File: src/rtl/sonar_echo_emulator.sv
// ---------------------------------------------------------------------------
// sonar_echo_emulator
//
// Responder side of the ultrasonic ranging trigger/echo protocol. Watches the
// trigger line, qualifies its high time, waits out the acoustic-burst
// interval, drives echo high for a programmed width, then enforces a dead
// time before another shot can be accepted.
//
// Ports:
//   clk          in   system clock (50 MHz)
//   reset        in   asynchronous active-high reset
//   trigger      in   shot request from the sonar controller (asynchronous)
//   echo_cycles  in   [31:0] desired echo width, sampled when a shot is accepted
//   target_valid in   1 = object present, 0 = no return (timeout width used)
//   echo         out  emulated echo pulse (registered)
//   busy         out  high in every state except IDLE (registered)
//   trig_err     out  one-cycle pulse when a trigger high is too short
//   shot_count   out  [15:0] accepted shots, wraps modulo 2^16
// ---------------------------------------------------------------------------
module sonar_echo_emulator #(
   parameter logic [31:0] MIN_TRIG_CYCLES = 32'd500,
   parameter logic [31:0] BURST_CYCLES    = 32'd10000,
   parameter logic [31:0] TIMEOUT_CYCLES  = 32'd1900000,
   parameter logic [31:0] HOLDOFF_CYCLES  = 32'd3000000
) (
   input  logic        clk,
   input  logic        reset,
   input  logic        trigger,
   input  logic [31:0] echo_cycles,
   input  logic        target_valid,
   output logic        echo,
   output logic        busy,
   output logic        trig_err,
   output logic [15:0] shot_count
);

   typedef enum logic [2:0] {
      ST_IDLE      = 3'd0,
      ST_TRIG_HIGH = 3'd1,
      ST_BURST     = 3'd2,
      ST_ECHO      = 3'd3,
      ST_HOLDOFF   = 3'd4
   } state_t;

   state_t      state_r;
   logic        sync1_r;
   logic        sync2_r;
   logic        level_r;
   logic        rise_r;
   logic        fall_r;
   logic [31:0] hi_cnt_r;
   logic [31:0] cnt_r;
   logic [31:0] width_r;
   logic [31:0] hi_next_s;
   logic [31:0] width_s;

   // Trigger synchronizer plus registered edge events; both events come from
   // the single synchronized bit, so rise and fall can never coincide.
   always_ff @(posedge clk or posedge reset) begin
      if (reset) begin
         sync1_r <= 1'b0;
         sync2_r <= 1'b0;
         level_r <= 1'b0;
         rise_r  <= 1'b0;
         fall_r  <= 1'b0;
      end else begin
         sync1_r <= trigger;
         sync2_r <= sync1_r;
         level_r <= sync2_r;
         rise_r  <= sync2_r & ~level_r;
         fall_r  <= ~sync2_r & level_r;
      end
   end

   // Trigger high-time including the current cycle, saturating at the minimum.
   // Counting the fall cycle makes a pulse of exactly MIN_TRIG_CYCLES valid.
   always_comb begin
      if (hi_cnt_r >= MIN_TRIG_CYCLES) begin
         hi_next_s = MIN_TRIG_CYCLES;
      end else begin
         hi_next_s = hi_cnt_r + 32'd1;
      end
   end

   // Echo width chosen at shot acceptance: timeout when no target or a zero
   // request, otherwise the request clamped to the timeout.
   always_comb begin
      if (!target_valid || (echo_cycles == 32'd0)) begin
         width_s = TIMEOUT_CYCLES;
      end else if (echo_cycles > TIMEOUT_CYCLES) begin
         width_s = TIMEOUT_CYCLES;
      end else begin
         width_s = echo_cycles;
      end
   end

   // Shot sequencer with registered echo/busy/trig_err/shot_count.
   always_ff @(posedge clk or posedge reset) begin
      if (reset) begin
         state_r    <= ST_IDLE;
         hi_cnt_r   <= 32'd0;
         cnt_r      <= 32'd0;
         width_r    <= 32'd0;
         echo       <= 1'b0;
         busy       <= 1'b0;
         trig_err   <= 1'b0;
         shot_count <= 16'd0;
      end else begin
         trig_err <= 1'b0;
         case (state_r)
            ST_IDLE: begin
               if (rise_r) begin
                  hi_cnt_r <= 32'd0;
                  busy     <= 1'b1;
                  state_r  <= ST_TRIG_HIGH;
               end
            end
            ST_TRIG_HIGH: begin
               hi_cnt_r <= hi_next_s;
               if (fall_r) begin
                  if (hi_next_s >= MIN_TRIG_CYCLES) begin
                     width_r    <= width_s;
                     shot_count <= shot_count + 16'd1;
                     cnt_r      <= 32'd0;
                     state_r    <= ST_BURST;
                  end else begin
                     trig_err <= 1'b1;
                     busy     <= 1'b0;
                     state_r  <= ST_IDLE;
                  end
               end
            end
            ST_BURST: begin
               if (cnt_r == (BURST_CYCLES - 32'd1)) begin
                  cnt_r   <= 32'd0;
                  echo    <= 1'b1;
                  state_r <= ST_ECHO;
               end else begin
                  cnt_r <= cnt_r + 32'd1;
               end
            end
            ST_ECHO: begin
               // width_r is never zero, so width_r - 1 cannot underflow.
               if (cnt_r == (width_r - 32'd1)) begin
                  cnt_r   <= 32'd0;
                  echo    <= 1'b0;
                  state_r <= ST_HOLDOFF;
               end else begin
                  cnt_r <= cnt_r + 32'd1;
               end
            end
            ST_HOLDOFF: begin
               if (cnt_r == (HOLDOFF_CYCLES - 32'd1)) begin
                  cnt_r   <= 32'd0;
                  busy    <= 1'b0;
                  state_r <= ST_IDLE;
               end else begin
                  cnt_r <= cnt_r + 32'd1;
               end
            end
            default: begin
               cnt_r   <= 32'd0;
               echo    <= 1'b0;
               busy    <= 1'b0;
               state_r <= ST_IDLE;
            end
         endcase
      end
   end

endmodule

File: config.mk
export PLATFORM = ihp-sg13g2
export DESIGN_NAME = sonar_echo_emulator
export DESIGN_NICKNAME = d
export VERILOG_FILES = /design/src/rtl/sonar_echo_emulator.sv
export SDC_FILE = /design/constraint.sdc
export NUM_CORES = 1
export LEC_CHECK = 0
export BUFFER_PORTS_ARGS = -buffer_cell sg13g2_buf_1
export CAP_MARGIN = 20
export CELL_PAD_IN_SITES_DETAIL_PLACEMENT = 1
export CELL_PAD_IN_SITES_GLOBAL_PLACEMENT = 1
export CORE_ASPECT_RATIO = 0.6
export CORE_MARGIN = 20
export CORE_UTILIZATION = 35
export DETAILED_ROUTE_END_ITERATION = 10
export HOLD_SLACK_MARGIN = 0.1
export PLACE_DENSITY = 0.62
export REMOVE_ABC_BUFFERS = 1
export SLEW_MARGIN = 20
export SYNTH_ARGS = -nofsm -noshare
export SYNTH_HDL_FRONTEND = slang
export SYNTH_SLANG_ARGS = --single-unit
File: constraint.sdc
create_clock -name clk -period 1.9 [get_ports clk]
set_input_delay 0 -clock clk [delete_from_list [all_inputs] [get_ports clk]]
set_output_delay 0 -clock clk [all_outputs]
set_load 0.02 [all_outputs]
### Word-level counts from Yosys, hierarchy flattened

Index checks and enable logic that the tools add are counted.

* register bits after elaboration: 123
* input port bits: 36
* output and inout bits: 19
* word-level logic and storage cells: 83

* add/sub/neg operators: 4
* magnitude comparators: 3
* equality and inequality tests: 14
* mux-type cells: 29
* bitwise gates (word level): 7
* reduce and logical (&&, ||, !) cells: 13

Operators with widths (number)
* $mux 32: 9
* $pmux 32 s5: 1
* $add 32x1->32 const B: 2
* $ge 32x9->1 const B: 2
* $pmux 32 s2: 1
* $eq 32x14->1 const B: 1
* $eq 32x22->1 const B: 1
* $eq 32x32->1: 1
* $gt 32x21->1 const B: 1
* $logic_not 32->1: 1
* $sub 32x1->32 const B: 1
* $add 16x1->16 const B: 1
* $mux 3: 5
* $pmux 3 s5: 1
* $ne 2x2->1 const B: 7
* $reduce_and 5->1: 2
* $mux 1: 9
* $reduce_and 3->1: 3
* $eq 3x2->1 const B: 2
* $not 1->1: 5
* $pmux 1 s4: 1
* $eq 3x1->1 const B: 1
* $eq 3x3->1 const B: 1
* $logic_not 3->1: 1
* 9 further kinds: 10

### Depth between registers and ports, before layout

Gate-level depths: netlist of run 1.

* word-level depth: 6
* depth in mapped cells: 12
* mapped depth without buffers: 8

### Least setup slack after synthesis of run 1

OpenSTA, ideal clock, no wires.

* path kind: flip-flop to flip-flop
* start: register width_r[5]
* end: register cnt_r[15]
* library setup time: 123 ps
* arrival time: 1611 ps
* required time: 1777 ps
* setup slack: 166 ps
* stages on the path, launching flop included: 10
* buffers on the path: 1
* clock period less this slack: 1734 ps
* path through: dfrbpq_1 -> nor4_2 -> nand4_1 -> buf_1 -> nor2_1 -> mux2_1 -> a221oi_1 -> nand4_1 -> a21oi_2 -> nor2_1

* longest elaborated chain between the ends: 4

RTL lines
* start: declaration: RTL line 53 `logic [31:0] width_r;`
* start signal: assignment: RTL line 122 `width_r <= width_s;`
* $sub 32x1->32: RTL line 144 `if (cnt_r == (width_r - 32'd1)) begin`
* $eq 32x32->1: RTL line 144
* $mux 32: RTL line 144
* $pmux 32 s5: RTL line 110 `case (state_r)`
* end signal: assignment: RTL line 139 `cnt_r <= cnt_r + 32'd1;`
* end signal: assignment: RTL line 149 `cnt_r <= cnt_r + 32'd1;`
* end signal: assignment: RTL line 158 `cnt_r <= cnt_r + 32'd1;`
* end: declaration: RTL line 52 `logic [31:0] cnt_r;`

Every way passes these cells.
A chain may end at the register's enable or synchronous reset.

### Final worst setup path of run 1

* start: register width_r[7]
* end: register cnt_r[4]

The elaborated chain is that of the path after synthesis.

==> results of run 1 <==
==> Yosys cell counts, types with 2 or more instances <==
cell / number
and2_1: 18
nor2_2: 2
a22oi_1: 30
buf_8: 8
buf_2: 10
mux2_2: 2
nor4_2: 7
a21oi_1: 11
nor4_1: 24
dfrbpq_1: 89
nand4_1: 31
a21o_1: 5
or2_2: 4
or2_1: 5
nand3_1: 30
nor3_1: 25
nand2b_1: 9
or4_1: 5
mux2_1: 4
xnor2_1: 39
nor2_1: 57
buf_1: 23
and4_1: 7
a221oi_1: 7
nor2b_1: 12
o21ai_1: 30
nand2_1: 32
buf_4: 3
nand3b_1: 3
and3_1: 10
xor2_1: 24
inv_1: 57
==> power groups by stage <==
stage                     Clock, W  Sequential, W  Combinational (W)
final                      0.00190        0.00258           0.000222
after detailed placement         0        0.00261           0.000194
after global routing       0.00200        0.00259           0.000250
after floorplan                  0        0.00261           0.000108
after CTS                  0.00193        0.00258           0.000223
after global placement           0        0.00260           0.000189
==> worst register-to-register path: cells and delay by family (launching register included) <==
family,cells,stage delay [ps]
AND/OR/NAND/NOR,6,980
XOR/XNOR,1,140
AO/OA/AOI/OAI,1,180
flip-flops,1,230
buffers and inverters,2,260
==> per-stage QoR <==
step           setup WS, ps  cells  utilization [%]  power [W]
4_1_cts               -4.00    754             42.4    0.00473
5_1_grt                -142    767             43.4    0.00484
3_3_place_gp           7.55    701             37.9    0.00279
2_1_floorplan          -279    583                -    0.00272
3_5_place_dp          -76.4    702             37.9    0.00280
6_report               3.67    767             43.4    0.00470
==> state kept, by name (all words and copies together) (netlist names) <==
signal,count
level_r,1
echo,1
shot_count,16
cnt_r,32
hi_cnt_r,9
sync1_r,1
sync2_r,1
rise_r,1
width_r,21
fall_r,1
busy,1
trig_err,1
state_r,3
==> what timing repair did <==
action | CTS | global route
resized for setup | 3 | 41
pin swaps | 11 | 43
hold endpoints to repair | 22 | 0
setup buffers | 5 | 13
hold buffers | 23 | 0
endpoints found under the setup margin | 17 | 48
==> cell families (layout without fill, tap and decap cells) <==
logic type,Yosys count,count (layout),share of synthesized area (%)
buffers and inverters,102,242,8.24
XOR/XNOR,63,63,9.33
multiplexers,6,6,1.15
AO/OA/AOI/OAI,84,84,8.95
flip-flops,89,89,44.5
AND/OR/NAND/NOR,283,283,27.8
==> routing by layer <==
layer   wire length, um  global-route usage [%]  vias up
Metal4              270                       0        0
Metal1                -                       -     2500
Metal2            10600                    14.6     2301
Metal5                0                       0        -
Metal3            11900                    13.4       50
==> final timing paths <==
path / to / slack, ps / cells past startpoint
min reg2reg: sync2_r / 190 / 0
min in group asynchronous: sync2_r / 190 / 3
max in group asynchronous: cnt_r[28] / 1330 / 4
max: cnt_r[4] / 4 / 10
min: width_r[20] / 120 / 6
max reg2reg: cnt_r[4] / 4 / 10
==> cell type report <==
cell class,instances,area [um2]
Clock buffer,17,749
Clock inverter,7,38.1
Fill cell,1863,15200
Inverter,58,318
Multi-Input combinational cell,436,4760
Sequential cell,89,4370
Timing Repair Buffer,160,1420
==> impl_metrics.csv, run 1 <==
group,metric,value,unit
clocking,clk_latency,300,ps
timing,tightest_slew,303,ps
worst_setup_path,crit_fanout,5,
timing,max_slew_margin,87.9,%
final_layout,drive_above_1_share,11.3,%
worst_setup_path,cp-end-kind,"register",
pwr,p_switching,0.000784,W
routing,drt_pass1_iterations,4,
worst_setup_path,worstSetupPathType,"reg -> reg",
logic_synthesis,synthCells,627,
clocking,cts_sinks,89,
timing,fin_tns_setup,0,ps
worst_setup_path,slowest_delay,270,ps
global_route,gr-total-overflow,0,
worst_hold_path,min-delay-start,"echo_cycles[24]",
timing,rsz0062_at_grt,"yes",
floorplan,dieArea,0.0434,mm2
worst_setup_path,crit_chain,"or4_2, nor4_2, xnor2_1, nand4_1, nor4_2, buf_1, nand3_1, a221oi_1, buf_2, nor2_2",
floorplan,num_rows,33,
pwr,p_int,0.00392,W
final_layout,syn_to_final_growth,19.0,%
place,place_area,0.0102,mm2
global_route,track_usage,6.98,%
pwr,seqPwrFrac,55.0,%
clocking,clk_pin_slew,30,ps
logic_synthesis,synth.area.top_cells,"dfrbpq_1 (44%), xnor2_1 (5.8%), nor2_1 (4.2%), xor2_1 (3.6%), nand4_1 (3.4%)",
global_route,grt_start_max_net_pins,17,
floorplan,tapCellCount,0,
timing,fin_crit_sh,99.8,%
pwr,p_clk_share,40.3,%
place,gp_congestion,0.558,
pwr,switching_share,16.7,%
run_status,status,"finished, violations left",
routing,drc,0,
worst_setup_path,cp.required,2080,ps
final_layout,fin_area,0.0117,mm2
pwr,power.share.combinational,4.7,%
pwr,p_leak,947,nW
floorplan,fp.dieH,170,um
logic_synthesis,yosysWarnings,1,
global_route,grt_pass1_wl,35.3,mm
timing,fin_hold_ws,116,ps
logic_synthesis,synth_top_area_share,44.5,%
place,dpl.hpwl,17.9,mm
routing,antenna_left,0,
clocking,tritoncts,"built",
clocking,clock-root-buffer,"buf_8",
routing,vias,4851,
floorplan,start_util,36.5,%
routing,drtIter0Drc,171,
timing,drv_fanout,1,
worst_setup_path,path_buf_inv,2,
final_layout,antenna_cells,0,
logic_synthesis,syn_area,0.00980,mm2
timing,drv_slew,0,
logic_synthesis,synth-seq-cells,89,
worst_setup_path,cp_slowest_cell,"or4_2",
routing,avgViaCountPerCell,6.32,
clocking,clockBufferDepth,2,
worst_setup_path,critPathTopFamily,"simple AND/OR/NAND/NOR gates",
final_layout,final_common_cell,"buf_1",
worst_setup_path,reg2reg_from,"width_r[7]",
global_route,grt_pass1_vias,5399,
place,port_buffers,54,
final_layout,final_cell_mix,"buf_1 (119), dfrbpq_1 (83), inv_1 (64)",
timing,hold_violations,0,
logic_synthesis,synth_top_area_cell,"dfrbpq_1",
logic_synthesis,synth.avg_cell_area,15.6,um2
worst_hold_path,min_path_type,"in -> reg",
pwr,irDropWorstVdd,4300,uV
pwr,power_density,403,mW/mm2
routing,drt-total-wl,22.8,mm
timing,setup-violations-final,0,
floorplan,coreArea,0.0269,mm2
worst_setup_path,arrival,2080,ps
clocking,cts_made_buffers,17,
global_route,antenna_found_initial,0,
worst_setup_path,crit_start,"width_r[7]",
worst_setup_path,cpMostUsedCell,"nor4_2",
run_status,failed_checks,"fanout limit",
logic_synthesis,seq_area_frac_synth,44.5,%
worst_setup_path,cp-start-kind,"register",
timing,skew,6.38,ps
timing,fmax,527,MHz
timing,min_period,1900,ps
final_layout,layout.nets,798,
floorplan,boundaryPins,55,
routing,wl_per_cell,29.7,um
clocking,ctsHtreeMaxLevel,4,
run,cap_violations,0,
floorplan,die_x,256,um
logic_synthesis,synthFlopType,"dfrbpq_1",
logic_synthesis,synth.distinct_cells,36,
Note: power is estimated with default switching activity, not from simulation.
==> inputs of run 2 (changes only) <==
- CORE_UTILIZATION: 35 -> 40
- GPL_ROUTABILITY_DRIVEN: not set -> 0
- PLACE_DENSITY: 0.62 -> 0.7
==> impl_metrics.csv, run 2 (synthesis gave the netlist of run 1 again) <==
group,metric,value,unit
floorplan,boundaryPins,55,
floorplan,start_util,41.5,%
final_layout,largest_register,"cnt_r",
floorplan,dieArea,0.0390,mm2
worst_setup_path,cp-end-kind,"register",
routing,drc,0,
clocking,cts_made_buffers,17,
timing,fmax,536,MHz
pwr,p_int,0.00392,W
routing,drtIter0Drc,214,
clocking,cts_sinks,89,
timing,setup-violations-final,0,
global_route,grt_pass1_vias,5272,
global_route,grt_pass1_wl,35.3,mm
clocking,tritoncts,"built",
routing,wl_per_cell,28.9,um
timing,fin_tns_setup,0,ps
routing,antenna_left,0,
run_status,status,"finished, violations left",
worst_setup_path,crit_fanout,5,
timing,tightest_slew,359,ps
clocking,clockBufferDepth,2,
routing,vias,4923,
worst_setup_path,arrival,2050,ps
floorplan,num_rows,31,
pwr,p_switching,0.000774,W
place,dpl.hpwl,17.2,mm
run_status,failed_checks,"fanout limit",
routing,drt-total-wl,22.2,mm
pwr,p_leak,742,nW
floorplan,fp.dieH,161,um
pwr,switching_share,16.5,%
final_layout,final_common_cell,"buf_1",
pwr,seqPwrFrac,55.1,%
timing,max_slew_margin,85.7,%
pwr,power.share.combinational,4.9,%
final_layout,antenna_cells,0,
timing,hold_violations,0,
pwr,irDropWorstVdd,10800,uV
place,port_buffers,54,
global_route,track_usage,7.70,%
floorplan,die_x,242,um
global_route,grt_start_max_net_pins,17,
timing,drv_fanout,1,
timing,skew,8.83,ps
pwr,p_clk_share,40.1,%
pwr,power_density,402,mW/mm2
timing,fin_crit_sh,98.1,%
clocking,clock-root-buffer,"buf_8",
clocking,clk_pin_slew,30,ps
final_layout,largest_reg_flops,32,
final_layout,top_regs,"cnt_r: 32 flops, width_r: 21 flops, shot_count: 16 flops",
global_route,gr-total-overflow,0,
pwr,power.total,0.00469,W
floorplan,tapCellCount,0,
floorplan,coreArea,0.0236,mm2
final_layout,syn_to_final_growth,19.1,%
clocking,ctsHtreeMaxLevel,4,
final_layout,layout.nets,799,
timing,drv_slew,0,
worst_hold_path,min_path_type,"in -> reg",
run,cap_violations,0,
final_layout,final_cell_mix,"buf_1 (117), dfrbpq_1 (79), inv_1 (64)",
routing,avgViaCountPerCell,6.41,
global_route,antenna_found_initial,0,
worst_setup_path,worstSetupPathType,"reg -> reg",
final_layout,drive_above_1_share,10.8,%
timing,min_period,1860,ps
worst_setup_path,cp-start-kind,"register",
routing,drt_pass1_iterations,6,
timing,rsz0062_at_grt,"yes",
clocking,clk_latency,300,ps
final_layout,nFillCells,1593,
worst_setup_path,cp.required,2080,ps
## run 2: worst max-delay path, stage by stage, from the launching register on
cell	delay (ps)
dfrbpq_2	200
nor4_2	180
buf_2	140
and4_2	200
buf_2	100
a221oi_1	90
nor4_2	140
or2_2	140
nand4_1	110
a221oi_1	230
buf_2	170
nor2_2	40
## run 2: area by class of cell
cell class                      instances  area [um2]  share of cell area, %
Clock inverter                          7        38.1                  0.326
Multi-Input combinational cell        436        4720                   40.4
Clock buffer                           17         749                   6.42
Sequential cell                        89        4380                   37.5
Timing Repair Buffer                  161        1470                   12.6
Inverter                               58         318                   2.72
## run 2: per-stage QoR
step	hold WS (ps)	instances	area [um2]	setup WS, ps	utilization [%]
final	152	768	11700	35.3	49.4
after global routing	137	768	11700	-85.3	49.4
after CTS	141	750	11400	4.13	48.4
after detailed placement	84.5	695	10100	-73.3	42.9
after global placement	83.6	695	10100	32.6	42.9
after floorplan	32.2	583	9310	-279	-
## run 2: worst paths after layout
path                                        to  startpoint  depth (start not counted)  slack (ps)
worst min register to register         sync2_r     sync1_r                          0         200
worst max-delay path                  cnt_r[2]  width_r[2]                         11          40
min in group asynchronous       shot_count[10]       reset                          3         440
worst max register to register        cnt_r[2]  width_r[2]                         11          40
max in group asynchronous            cnt_r[20]       reset                          5         850
worst min-delay path                   sync1_r     trigger                          2         150
## run 2: power by group through the flow
| stage | combinational (W) | sequential [W] | clock (W) |
|---|---|---|---|
| finish | 0.000228 | 0.00258 | 0.00188 |
| global route | 0.000254 | 0.00259 | 0.00199 |
| CTS | 0.000228 | 0.00258 | 0.00191 |
| detailed placement | 0.000197 | 0.00261 | 0 |
| global placement | 0.000189 | 0.00260 | 0 |
| floorplan | 0.000108 | 0.00261 | 0 |
## run 2: repair_timing
| item | CTS | global route |
|---|---|---|
| gates cloned | 0 | 0 |
| hold buffers | 26 | 0 |
| endpoints found under the setup margin | 18 | 45 |
| hold endpoints to repair | 26 | 0 |
| pin swaps | 7 | 31 |
| setup buffers | 5 | 19 |
| resized for setup | 13 | 26 |
## run 2: routing by layer
layer | vias up | routed length [um] | track usage (%)
Metal4 | 0 | 328 | 0.0450
Metal1 | 2520 | - | -
Metal3 | 71 | 10700 | 13.5
Metal5 | - | 0 | 0
Metal2 | 2332 | 11200 | 17.7
==> inputs of run 3 (changes only) <==
- ABC_AREA: not set -> 1
- PLACE_DENSITY: 0.7 -> 0.71
==> impl_metrics.csv, run 3 <==
group,metric,value,unit
run_status,status,"finished, violations left",
run_status,failed_checks,"fanout limit, setup timing",
pwr,irDropWorstVdd,11800,uV
worst_setup_path,r2r_setup_slack,-590,ps
routing,drt-total-wl,25.6,mm
logic_synthesis,synthCells,666,
final_layout,layout.nets,982,
floorplan,tapCellCount,0,
timing,hold_violations,0,
logic_synthesis,seq_area_frac_synth,46.2,%
worst_setup_path,r2r_cells,20,
floorplan,dieArea,0.0379,mm2
logic_synthesis,synth.avg_cell_area,14.2,um2
clocking,clk_pin_slew,30,ps
pwr,power.total,0.00510,W
routing,drt_pass1_iterations,4,
worst_setup_path,reg2reg_from,"width_r[1]",
logic_synthesis,synth-seq-cells,89,
logic_synthesis,synth_top_area_cell,"dfrbpq_1",
clocking,clk_latency,300,ps
final_layout,largest_reg_flops,32,
floorplan,boundaryPins,55,
floorplan,fp.dieH,159,um
routing,drc,0,
global_route,grt_pass1_vias,5981,
floorplan,num_rows,30,
worst_setup_path,crit_end,"cnt_r[2]",
logic_synthesis,synth.most_common_cell,"nand2_1",
place,port_buffers,54,
worst_setup_path,cp-start-kind,"register",
global_route,gr-total-overflow,0,
routing,antenna_left,0,
clocking,cts_sinks,89,
final_layout,drive_above_1_share,15.4,%
timing,max_slew_margin,84.7,%
global_route,grt_pass1_wl,39.4,mm
timing,fin_tns_setup,-22500,ps
logic_synthesis,yosys-top-cells-count,"nand2_1 (120), dfrbpq_1 (89), inv_1 (84)",
final_layout,antenna_cells,0,
final_layout,top_regs,"cnt_r: 32 flops, width_r: 21 flops, shot_count: 16 flops",
routing,vias,5546,
worst_setup_path,crit_fanout,7,
clocking,cts_made_buffers,17,
run,cap_violations,0,
pwr,power_density,397,mW/mm2
timing,fin_crit_sh,131,%
global_route,track_usage,8.73,%
final_layout,largest_register,"cnt_r",
pwr,p_leak,574,nW
timing,drv_fanout,1,
final_layout,syn_to_final_growth,36.3,%
logic_synthesis,yosysWarnings,1,
timing,rsz0062_at_grt,"yes",
floorplan,die_x,238,um
routing,wl_per_cell,26.9,um
clocking,ctsHtreeMaxLevel,4,
worst_setup_path,worstReg2RegEnd,"cnt_r[2]",
routing,avgViaCountPerCell,5.83,
clocking,clock-root-buffer,"buf_8",
logic_synthesis,synth.distinct_cells,31,
final_layout,final_cell_mix,"buf_1 (213), nand2_1 (103), inv_1 (87), dfrbpq_1 (87)",
logic_synthesis,synth.area.top_cells,"dfrbpq_1 (46%), nand2_1 (9.2%), xnor2_1 (6.6%), nor2_1 (6.0%), inv_1 (4.8%)",
worst_hold_path,min_path_type,"in -> reg",
worst_setup_path,worstSetupPathType,"reg -> reg",
logic_synthesis,syn_area,0.00944,mm2
global_route,grt_start_max_net_pins,17,
logic_synthesis,synthFlopType,"dfrbpq_1",
routing,wl_metal4,595,um
logic_synthesis,synth_top_area_share,46.2,%
timing,setup_ws,-588,ps
floorplan,coreArea,0.0224,mm2
timing,min_period,2490,ps
worst_setup_path,cp-end-kind,"register",
timing,drv_slew,0,
place,dpl.hpwl,17.9,mm
routing,drtIter0Drc,286,
routing,wl_metal3,11.0,mm
floorplan,start_util,42.1,%
timing,skew,9.26,ps
worst_setup_path,cp.required,2080,ps
timing,tightest_slew,384,ps
timing,fmax,402,MHz
global_route,antenna_found_initial,0,
final_layout,final_common_cell,"buf_1",
timing,setup-violations-final,60,
worst_setup_path,crit_start,"width_r[1]",
clocking,clockBufferDepth,2,
routing,wirelength_metal2,14.0,mm
worst_setup_path,arrival,2670,ps
clocking,tritoncts,"built",
worst_hold_path,min-delay-start,"target_valid",
run 3: changes by cell type in the layout (fill, tap and decap cells not counted), sizes merged, moves of 16 or more:
cell | before | now
buf | 153 | 272
nand2 | 33 | 123
a22oi | 30 | 0
inv | 65 | 92
nor2 | 59 | 82
nand3 | 30 | 48
o21ai | 30 | 48
xor2 | 24 | 8
run 3: how the worst min path moves through the flow:
stage / endpoint / slack, ps / depth (start not counted)
floorplan: sync1_r / 30 / 0
global placement: sync1_r / 90 / 1
detailed placement: sync1_r / 90 / 1
CTS: width_r[19] / 130 / 5
global route: width_r[1] / 160 / 5
finish: width_r[19] / 130 / 5
run 3: where the power goes:
group          total [W]  switching [W]  internal (W)
Combinational   0.000620       0.000391      0.000229
Sequential       0.00259      0.0000325       0.00256
Clock            0.00189       0.000622       0.00127
run 3: kinds of logic after synthesis:
family	after synthesis	synth area share (%)
compound gates	76	7.57
xor+xnor	51	7.84
buf+inv	102	6.98
flops	89	46.2
simple gates	348	31.4
run 3: repair_timing:
item	4_1_cts	5_1_grt
endpoints found under the setup margin	59	76
setup buffers	65	26
hold endpoints to repair	24	0
resized for setup	32	81
cloned	0	0
pin swaps	13	35
hold buffers	23	0
run 3: per-stage QoR:
step	area (um2)	utilization, %	worst slack (ps)	cells	hold WS, ps
after floorplan	9240	-	-654	649	32.2
after global placement	10800	48.2	-422	847	87.4
after detailed placement	10800	48.2	-516	847	85.5
after CTS	12500	55.9	-512	957	134
after global routing	12900	57.3	-773	951	155
final	12900	57.3	-588	951	133
run 3: layout make-up:
class	count	area, um2
Clock inverter	7	38.1
Inverter	85	486
Sequential cell	89	4360
Fill cell	1578	9570
Timing Repair Buffer	278	2540
Clock buffer	17	749
Multi-Input combinational cell	475	4680
run 3: routing by layer:
metal | GRT usage (%) | part of all wire [%] | up-vias
Metal5 | 0 | 0.16 | -
Metal3 | 14.1 | 43 | 115
Metal1 | - | - | 2796
Metal4 | 0.172 | 2.3 | 4
Metal2 | 21.5 | 55 | 2631
run 3: critical path, cell delays in order, from the launching register on:
cell and delay [ps]:
dfrbpq_2 190, nor2_2 70, nand4_1 140, nor3_2 130, nand4_1 170, nor3_2 130
nand3_1 170, nor3_2 150, nand3_1 110, buf_4 110, nor2_2 40, nand3_1 130
buf_2 130, nand2_1 40, xnor2_1 90, nand3_1 130, nand2_2 90, nand2_2 90
nor2b_2 130, buf_8 130, nor2_1 30
